==> config.mk <==
export PLATFORM = ihp-sg13g2
export DESIGN_NAME = de_mem_responder_flat
export DESIGN_NICKNAME = d
export VERILOG_FILES = /design/src/rtl/de_mem_responder_if.sv /design/src/rtl/de_mem_responder.sv /design/src/flat_wrapper.sv
export SDC_FILE = /design/constraint.sdc
export NUM_CORES = 1
export LEC_CHECK = 0
export ABC_CLOCK_PERIOD_IN_PS = 1200
export BUFFER_PORTS_ARGS = -buffer_cell sg13g2_buf_4
export CAP_MARGIN = 20
export CORE_AREA = 18 18 184 187
export CTS_BUF_LIST = sg13g2_buf_4
export CTS_CLUSTER_DIAMETER = 150
export DETAILED_ROUTE_END_ITERATION = 16
export DIE_AREA = 0 0 202 205
export GPL_TIMING_DRIVEN = 1
export HOLD_SLACK_MARGIN = 0.1
export PLACE_DENSITY_LB_ADDON = 0.12
export RECOVER_POWER = 50
export SKIP_CTS_REPAIR_TIMING = 1
export SYNTH_ARGS = -nofsm -noshare
export SYNTH_HDL_FRONTEND = slang
export SYNTH_SLANG_ARGS = --single-unit
export TNS_END_PERCENT = 50
==> constraint.sdc <==
create_clock -name clk -period 1.2 [get_ports clk]
set_input_delay 0.3 -clock clk [delete_from_list [all_inputs] [get_ports clk]]
set_output_delay 0.3 -clock clk [all_outputs]
set_load 0.03 [all_outputs]
==> src/rtl/de_mem_responder_if.sv <==
// Drawing-engine memory request bus (de_req/de_ack handshake).
// The engine drives the master side; the memory responder sits on the slave side.
interface de_mem_responder_if #(
  parameter int ADDR_W = 18
);
  logic              de_req;
  logic              de_ack;
  logic [ADDR_W-1:0] de_addr;
  logic [3:0]        de_nbyte;
  logic              de_rnw;
  logic [31:0]       de_w_data;
  logic [31:0]       de_r_data;
  logic              de_err;

  modport master (
    output de_req, de_addr, de_nbyte, de_rnw, de_w_data,
    input  de_ack, de_r_data, de_err
  );

  modport slave (
    input  de_req, de_addr, de_nbyte, de_rnw, de_w_data,
    output de_ack, de_r_data, de_err
  );
endinterface

==> src/rtl/de_mem_responder.sv <==
// Drawing-engine memory responder: one byte-masked read or write per handshake,
// performed on a shared single-port frame-store SRAM once the arbiter grants it.
//
//  state   | meaning
//  IDLE    | waiting for de_req, captures the request when it arrives
//  WAIT    | burning configured wait states before the RAM access
//  ACCESS  | waiting for ram_gnt, then issues the access (or flags out of range)
//  RDATA   | read issued, RAM data returns next cycle
//  ACK     | closes the transaction: pulses de_ack, lands read data
module de_mem_responder #(
  parameter int ADDR_W      = 18,
  parameter int DEPTH       = 76800,
  parameter int WAIT_STATES = 0
) (
  input  logic              clk,
  input  logic              rst_n,
  de_mem_responder_if.slave de,
  input  logic              ram_gnt,
  output logic              ram_cs,
  output logic [3:0]        ram_we,
  output logic [ADDR_W-1:0] ram_addr,
  output logic [31:0]       ram_wdata,
  input  logic [31:0]       ram_rdata
);

  typedef enum logic [2:0] {S_IDLE, S_WAIT, S_ACCESS, S_RDATA, S_ACK} state_t;

  localparam logic [31:0] DEPTH_C = 32'(DEPTH);

  state_t            state_q, state_d;
  logic [3:0]        cnt_q, cnt_d;
  logic [ADDR_W-1:0] addr_q, addr_d;
  logic [3:0]        nbyte_q, nbyte_d;
  logic              rnw_q, rnw_d;
  logic [31:0]       wdata_q, wdata_d;
  logic              oob_q, oob_d;
  logic              ack_q, ack_d;
  logic              err_q, err_d;
  logic [31:0]       rdata_q, rdata_d;
  logic              cs_q, cs_d;
  logic [3:0]        we_q, we_d;
  logic [ADDR_W-1:0] raddr_q, raddr_d;
  logic [31:0]       rwdata_q, rwdata_d;

  logic              oob;
  logic [31:0]       byte_keep;

  assign oob       = (32'(addr_q) >= DEPTH_C);
  assign byte_keep = ~{{8{nbyte_q[3]}}, {8{nbyte_q[2]}}, {8{nbyte_q[1]}}, {8{nbyte_q[0]}}};

  always_comb begin
    state_d  = state_q;
    cnt_d    = cnt_q;
    addr_d   = addr_q;
    nbyte_d  = nbyte_q;
    rnw_d    = rnw_q;
    wdata_d  = wdata_q;
    oob_d    = oob_q;
    ack_d    = 1'b0;
    err_d    = 1'b0;
    rdata_d  = rdata_q;
    cs_d     = 1'b0;
    we_d     = 4'b0000;
    raddr_d  = raddr_q;
    rwdata_d = rwdata_q;

    case (state_q)
      S_IDLE: begin
        if (de.de_req) begin
          addr_d  = de.de_addr;
          nbyte_d = de.de_nbyte;
          rnw_d   = de.de_rnw;
          wdata_d = de.de_w_data;
          if (WAIT_STATES > 0) begin
            cnt_d   = 4'(WAIT_STATES - 1);
            state_d = S_WAIT;
          end else begin
            state_d = S_ACCESS;
          end
        end
      end
      S_WAIT: begin
        if (cnt_q == 4'd0) state_d = S_ACCESS;
        else               cnt_d   = cnt_q - 4'd1;
      end
      S_ACCESS: begin
        if (ram_gnt) begin
          oob_d = oob;
          if (oob) begin
            state_d = S_ACK;
          end else if (!rnw_q) begin
            // A write with every byte masked still handshakes but skips the RAM.
            if (nbyte_q != 4'b1111) begin
              cs_d     = 1'b1;
              we_d     = ~nbyte_q;
              raddr_d  = addr_q;
              rwdata_d = wdata_q;
            end
            state_d = S_ACK;
          end else begin
            cs_d    = 1'b1;
            raddr_d = addr_q;
            state_d = S_RDATA;
          end
        end
      end
      S_RDATA: begin
        state_d = S_ACK;
      end
      S_ACK: begin
        // RAM read data is valid now, so it lands together with the ack pulse.
        ack_d = 1'b1;
        err_d = oob_q;
        if (oob_q)      rdata_d = 32'h0;
        else if (rnw_q) rdata_d = ram_rdata & byte_keep;
        state_d = S_IDLE;
      end
      default: state_d = S_IDLE;
    endcase
  end

  always_ff @(posedge clk or negedge rst_n) begin
    if (!rst_n) begin
      state_q  <= S_IDLE;
      cnt_q    <= 4'd0;
      addr_q   <= '0;
      nbyte_q  <= 4'b0000;
      rnw_q    <= 1'b0;
      wdata_q  <= 32'h0;
      oob_q    <= 1'b0;
      ack_q    <= 1'b0;
      err_q    <= 1'b0;
      rdata_q  <= 32'h0;
      cs_q     <= 1'b0;
      we_q     <= 4'b0000;
      raddr_q  <= '0;
      rwdata_q <= 32'h0;
    end else begin
      state_q  <= state_d;
      cnt_q    <= cnt_d;
      addr_q   <= addr_d;
      nbyte_q  <= nbyte_d;
      rnw_q    <= rnw_d;
      wdata_q  <= wdata_d;
      oob_q    <= oob_d;
      ack_q    <= ack_d;
      err_q    <= err_d;
      rdata_q  <= rdata_d;
      cs_q     <= cs_d;
      we_q     <= we_d;
      raddr_q  <= raddr_d;
      rwdata_q <= rwdata_d;
    end
  end

  assign de.de_ack    = ack_q;
  assign de.de_err    = err_q;
  assign de.de_r_data = rdata_q;
  assign ram_cs       = cs_q;
  assign ram_we       = we_q;
  assign ram_addr     = raddr_q;
  assign ram_wdata    = rwdata_q;

endmodule

==> src/flat_wrapper.sv <==
// flat-port wrapper written by rule: the top's interface ports become plain ports
module de_mem_responder_flat 
#(
  parameter int ADDR_W      = 18,
  parameter int DEPTH       = 76800,
  parameter int WAIT_STATES = 0
)
  (clk, rst_n, ram_gnt, ram_cs, ram_we, ram_addr, ram_wdata, ram_rdata, de_de_req, de_de_addr, de_de_nbyte, de_de_rnw, de_de_w_data, de_de_ack, de_de_r_data, de_de_err);
  de_mem_responder_if #(.ADDR_W(ADDR_W)) de_i ();
  input  logic clk;
  input  logic rst_n;
  input  logic ram_gnt;
  output logic ram_cs;
  output logic [3:0] ram_we;
  output logic [ADDR_W-1:0] ram_addr;
  output logic [31:0] ram_wdata;
  input  logic [31:0] ram_rdata;
  input wire logic [$bits(de_i.de_req)-1:0] de_de_req;
  input wire logic [$bits(de_i.de_addr)-1:0] de_de_addr;
  input wire logic [$bits(de_i.de_nbyte)-1:0] de_de_nbyte;
  input wire logic [$bits(de_i.de_rnw)-1:0] de_de_rnw;
  input wire logic [$bits(de_i.de_w_data)-1:0] de_de_w_data;
  output wire logic [$bits(de_i.de_ack)-1:0] de_de_ack;
  output wire logic [$bits(de_i.de_r_data)-1:0] de_de_r_data;
  output wire logic [$bits(de_i.de_err)-1:0] de_de_err;
  assign de_i.de_req = de_de_req;
  assign de_i.de_addr = de_de_addr;
  assign de_i.de_nbyte = de_de_nbyte;
  assign de_i.de_rnw = de_de_rnw;
  assign de_i.de_w_data = de_de_w_data;
  assign de_de_ack = de_i.de_ack;
  assign de_de_r_data = de_i.de_r_data;
  assign de_de_err = de_i.de_err;
  de_mem_responder #(.ADDR_W(ADDR_W), .DEPTH(DEPTH), .WAIT_STATES(WAIT_STATES)) u_core (.clk(clk), .rst_n(rst_n), .de(de_i), .ram_gnt(ram_gnt), .ram_cs(ram_cs), .ram_we(ram_we), .ram_addr(ram_addr), .ram_wdata(ram_wdata), .ram_rdata(ram_rdata));
endmodule
## Word-level counts from Yosys, hierarchy flattened

Index checks and enable logic that the tools add are counted.
Widths: inputs -> output; s select.

- Bits in registers: 152
- Latch bits: 0
- Bits in writable memories: 0
- Memory bits (read-only): 0
- Input port bits: 91
- Logic and storage cells: 63
- Memories: 0

- Add/sub/neg operators: 1
- $mul: 0
- Divide/modulo/power cells: 0
- $lt $le $gt $ge: 1
- Equal/unequal tests: 8
- Shift operators: 0
- Muxes and demuxes: 22
- Bitwise gates (word level): 6
- Reductions and logical operators: 11

Operators by type and width:

| cell | count |
|---|---|
| $mux 32 | 2 |
| $mux 18 | 2 |
| $and 32x32->32 | 1 |
| $not 32->32 | 1 |
| $mux 4 | 5 |
| $ge 18x17->1 const B | 1 |
| $mux 3 | 5 |
| $pmux 3 s4 | 1 |
| $reduce_and 2->1 | 4 |
| $mux 1 | 7 |
| $eq 3x2->1 const B | 2 |
| $reduce_and 5->1 | 1 |
| $logic_not 4->1 | 1 |
| $ne 2x2->1 const B | 2 |
| $ne 4x4->1 const B | 1 |
| $not 4->4 | 1 |
| $reduce_and 4->1 | 1 |
| $reduce_bool 2->1 | 2 |
| $sub 4x1->4 const B | 1 |
| $eq 3x1->1 const B | 1 |
| $eq 3x3->1 const B | 1 |
| $logic_not 3->1 | 1 |
| $not 1->1 | 3 |
| $reduce_and 3->1 | 1 |
| $ne 2x1->1 const B | 1 |

## Longest topological paths before layout

- Depth after elaboration: 6
- Mapped depth: 7
- Gate-level depth less buffers: 5

## Least setup slack after synthesis

Ideal clock, no wire load.

- Path kind: input-to-reg
- Start: in ram_gnt
- End: reg u_core.rwdata_q[10], in the netlist u_core.ram_wdata[10]
- Setup time: 0.122 ns
- Data arrival time: 1.073 ns
- Setup slack: 0.004 ns
- Stages: 5
- Buffers on the path: 1
- Cells stage by stage: inv_1 -> or4_1 -> nor3_2 -> buf_8 -> mux2_1

- Longest elaborated chain between the ends: 1

Ends and longest elaborated chain:

| element | RTL line | text |
|---|---|---|
| start, declared | flat_wrapper.sv:12 | `input logic ram_gnt;` |
| $reduce_and 5->1 (no source line) | - |  |
| end signal, assigned | de_mem_responder.sv:152 | `rwdata_q <= rwdata_d;` |
| end, declared | de_mem_responder.sv:43 | `logic [31:0] rwdata_q, rwdata_d;` |

Every way passes these cells.
A chain may end at the register's enable or synchronous reset.

## Worst setup path after layout

- Start: reg u_core.state_q[2]
- End: reg u_core.raddr_q[10], in the netlist u_core.ram_addr[10]

- Longest elaborated chain between the ends: 2

Ends and longest elaborated chain:

| element | RTL line | text |
|---|---|---|
| start, declared | de_mem_responder.sv:30 | `state_t state_q, state_d;` |
| start signal, assigned | de_mem_responder.sv:139 | `state_q <= state_d;` |
| $eq 3x2->1 | de_mem_responder.sv:67 | `case (state_q)` |
| $reduce_and 4->1 (no source line) | - |  |
| end signal, assigned | de_mem_responder.sv:151 | `raddr_q <= raddr_d;` |
| end, declared | de_mem_responder.sv:42 | `logic [ADDR_W-1:0] raddr_q, raddr_d;` |

Every way passes these cells.

==> run metrics <==
status=finished with violations; total grt overflow=0; Metal3 Resource Use GR=0.128; fin. max-slew vios=0; WP data arrival=1450 ps; Worst setup SP type=register; clock slew at reported path FFs=40 ps; H-tree lvl count=5; Remaining DRCs=0; skew final=13.8 ps; initial antenna violation count=0; Required @ worst endpoint=1460 ps; max-fanout violation count=1; P&R area growth vs syn=49.7%; Metal4 Usage GRT=0; setup TNS=0 ps; VDD IR max=8.95 mV; post-synthesis register bit count=152; DRT Pass-1 Iters=4; die area=41400 um2; Initial Utilization=0.393; Synthesized Nets=519; Root Buffer=buf_4; final hold vios=0; min-delay worst type=primary input to register; post-synth top area cell=dfrbpq_1; Setup crit end kind=register; CTS buffer count=49; min-delay src=ram_gnt; critical path startpoint=u_core.state_q[2]$_DFFE_PN0P_; post-DR wirelength/cell=28.1 um; Crit Path Class=register to register; Antenna diodes=0; core region area=27500 um2; P per Cell Area=1160 nW/um2; tap cells=0; Post-Route WL=22.8 mm; Main synth FF type=dfrbpq_1; share of cells above drive strength 1=0.318; mapped cell area=10800 um2; GPL Wtd Cong=0.564; Final Cycle Share=0.987; num ports=180; Tot GR Track Use=0.0715; Via density=5.33; Synth cell types=25; Detailed Place HPWL=17.1 mm; worst-margin pin slew=382 ps; max frequency=844 MHz; 1st-iter DRT viols=89; Setup violations, final=0; vias in the first global route=4669; via count=4324; Post-Layout Cell Count=812; failing checks=fanout limit; WL Metal4=34 um; number of I/O port buffers=179; RSZ-0062 raised after global routing=yes; max-cap violation count=0; routing usage on Metal2=0.161; Top Usage Layer GRT=Metal2; sequential share of the synthesized area=0.688; Die Y=205 um; Sink Count=152; CTS tree=done; top cell type's share of synthesized area=0.688; Synth Instances=428; first-pass GRT wire length=33.3 mm; Synth Warn #=1; Pleak=870 nW; placement row count=44; largest net degree at the start of global routing=17; fin crit period=1180 ps; Die W=202 um; Syn Area/Cell=25.3 um2; placed cells=662; most frequent cell after synthesis=dfrbpq_1; largest cells by area after synthesis=dfrbpq_1 69%, mux2_1 17%, nand2_1 4.5%; Clock Latency Late Sink=390 ps; Metal2 WL=11.7 mm; commonest cells in the netlist=152 x dfrbpq_1, 102 x mux2_1, 67 x nand2_1; final antenna-violating net count=0; DR WL Metal3=11.0 mm; CP Max Fanout=5; Total Nets Final=897; r2r startpoint=u_core.state_q[2]$_DFFE_PN0P_; clock buffer depth=3; Max transition margin=0.848
[cell usage in the layout (no fill, tap or decap), types with 2 or more instances in the layout]
| cell | instances |
|---|---|
| buf_2 | 10 |
| nor2_1 | 12 |
| and2_1 | 3 |
| buf_1 | 58 |
| buf_8 | 6 |
| nand2_1 | 67 |
| dfrbpq_1 | 150 |
| buf_16 | 2 |
| dfrbpq_2 | 2 |
| buf_4 | 232 |
| inv_1 | 15 |
| nor2b_1 | 2 |
| dlygate4sd3_1 | 87 |
| a21oi_1 | 3 |
| a21o_1 | 3 |
| mux2_1 | 102 |
| nand2b_1 | 4 |
| nor3_1 | 3 |
| a21oi_2 | 2 |
| o21ai_1 | 38 |
| mux2_2 | 2 |
[report_power, final]
part	internal, mW	switching, mW	total (mW)
clock	1.51	1.24	2.74
combinational	2.93	2.41	5.34
sequential	9.78	0.848	10.6
total	14.2	4.50	18.7
[path summary, 6_finish.rpt]
| check | endpoint | slack, ps | cells after the start |
|---|---|---|---|
| hold / removal | u_core.state_q[2]$_DFFE_PN0P_ | 190 | 4 |
| min in group asynchronous | u_core.wdata_q[15]$_DFFE_PN0P_ | 280 | 1 |
| hold reg to reg | u_core.ram_addr[17]$_DFFE_PN0P_ | 280 | 1 |
| setup reg to reg | u_core.ram_addr[10]$_DFFE_PN0P_ | 20 | 8 |
| setup / recovery | u_core.ram_addr[10]$_DFFE_PN0P_ | 20 | 8 |
| max in group asynchronous | u_core.addr_q[16]$_DFFE_PN0P_ | 370 | 3 |
[critical path, cell delays in order (launching register included)]
cell and delay, ps:
dfrbpq_2 190, nand2b_1 100, or4_1 230, buf_2 100, a21oi_2 60, o21ai_1 60
buf_4 110, buf_2 90, mux2_1 130
[logic make-up after synthesis]
family / share of synthesized area
AND/OR/NAND/NOR: 0.0708
multiplexers: 0.175
buffers and inverters: 0.0230
XOR/XNOR: 0.00134
flip-flops: 0.688
AO/OA/AOI/OAI: 0.0416
[area by class of cell]
class                           count  area [um2]
Fill cell                        1324       11400
Sequential cell                   152        7450
Timing Repair Buffer              346        4820
Multi-Input combinational cell    250        3130
Clock buffer                       49         711
Clock inverter                      8        43.5
Inverter                            7        38.1
[state kept, by name, indices dropped and copies added (netlist names)]
name / cells
u_core.de.de_r_data: 32
u_core.ram_wdata: 32
u_core.wdata_q: 32
u_core.addr_q: 18
u_core.ram_addr: 18
u_core.cnt_q: 4
u_core.nbyte_q: 4
u_core.ram_we: 4
u_core.state_q: 3
u_core.de.de_ack: 1
u_core.de.de_err: 1
u_core.oob_q: 1
u_core.ram_cs: 1
u_core.rnw_q: 1
[stage by stage]
step	hold WS, ps	power (mW)	setup slack, ps	utilization	cell area [um2]
3_3_place_gp	268	15.8	-62.7	0.507	14000
6_report	193	18.7	15.6	0.588	16200
2_1_floorplan	255	13.4	4.39	-	10800
4_1_cts	55.7	18.7	21.9	0.535	14700
5_1_grt	171	19.6	-50.1	0.588	16200
3_5_place_dp	268	15.9	-77.4	0.507	14000
[per-layer routing]
metal	part of all wire	vias up
Metal5	0	-
Metal4	0.0015	0
Metal3	0.48	12
Metal2	0.51	1949
Metal1	-	2363
Note: power is estimated with default switching activity, not from simulation.
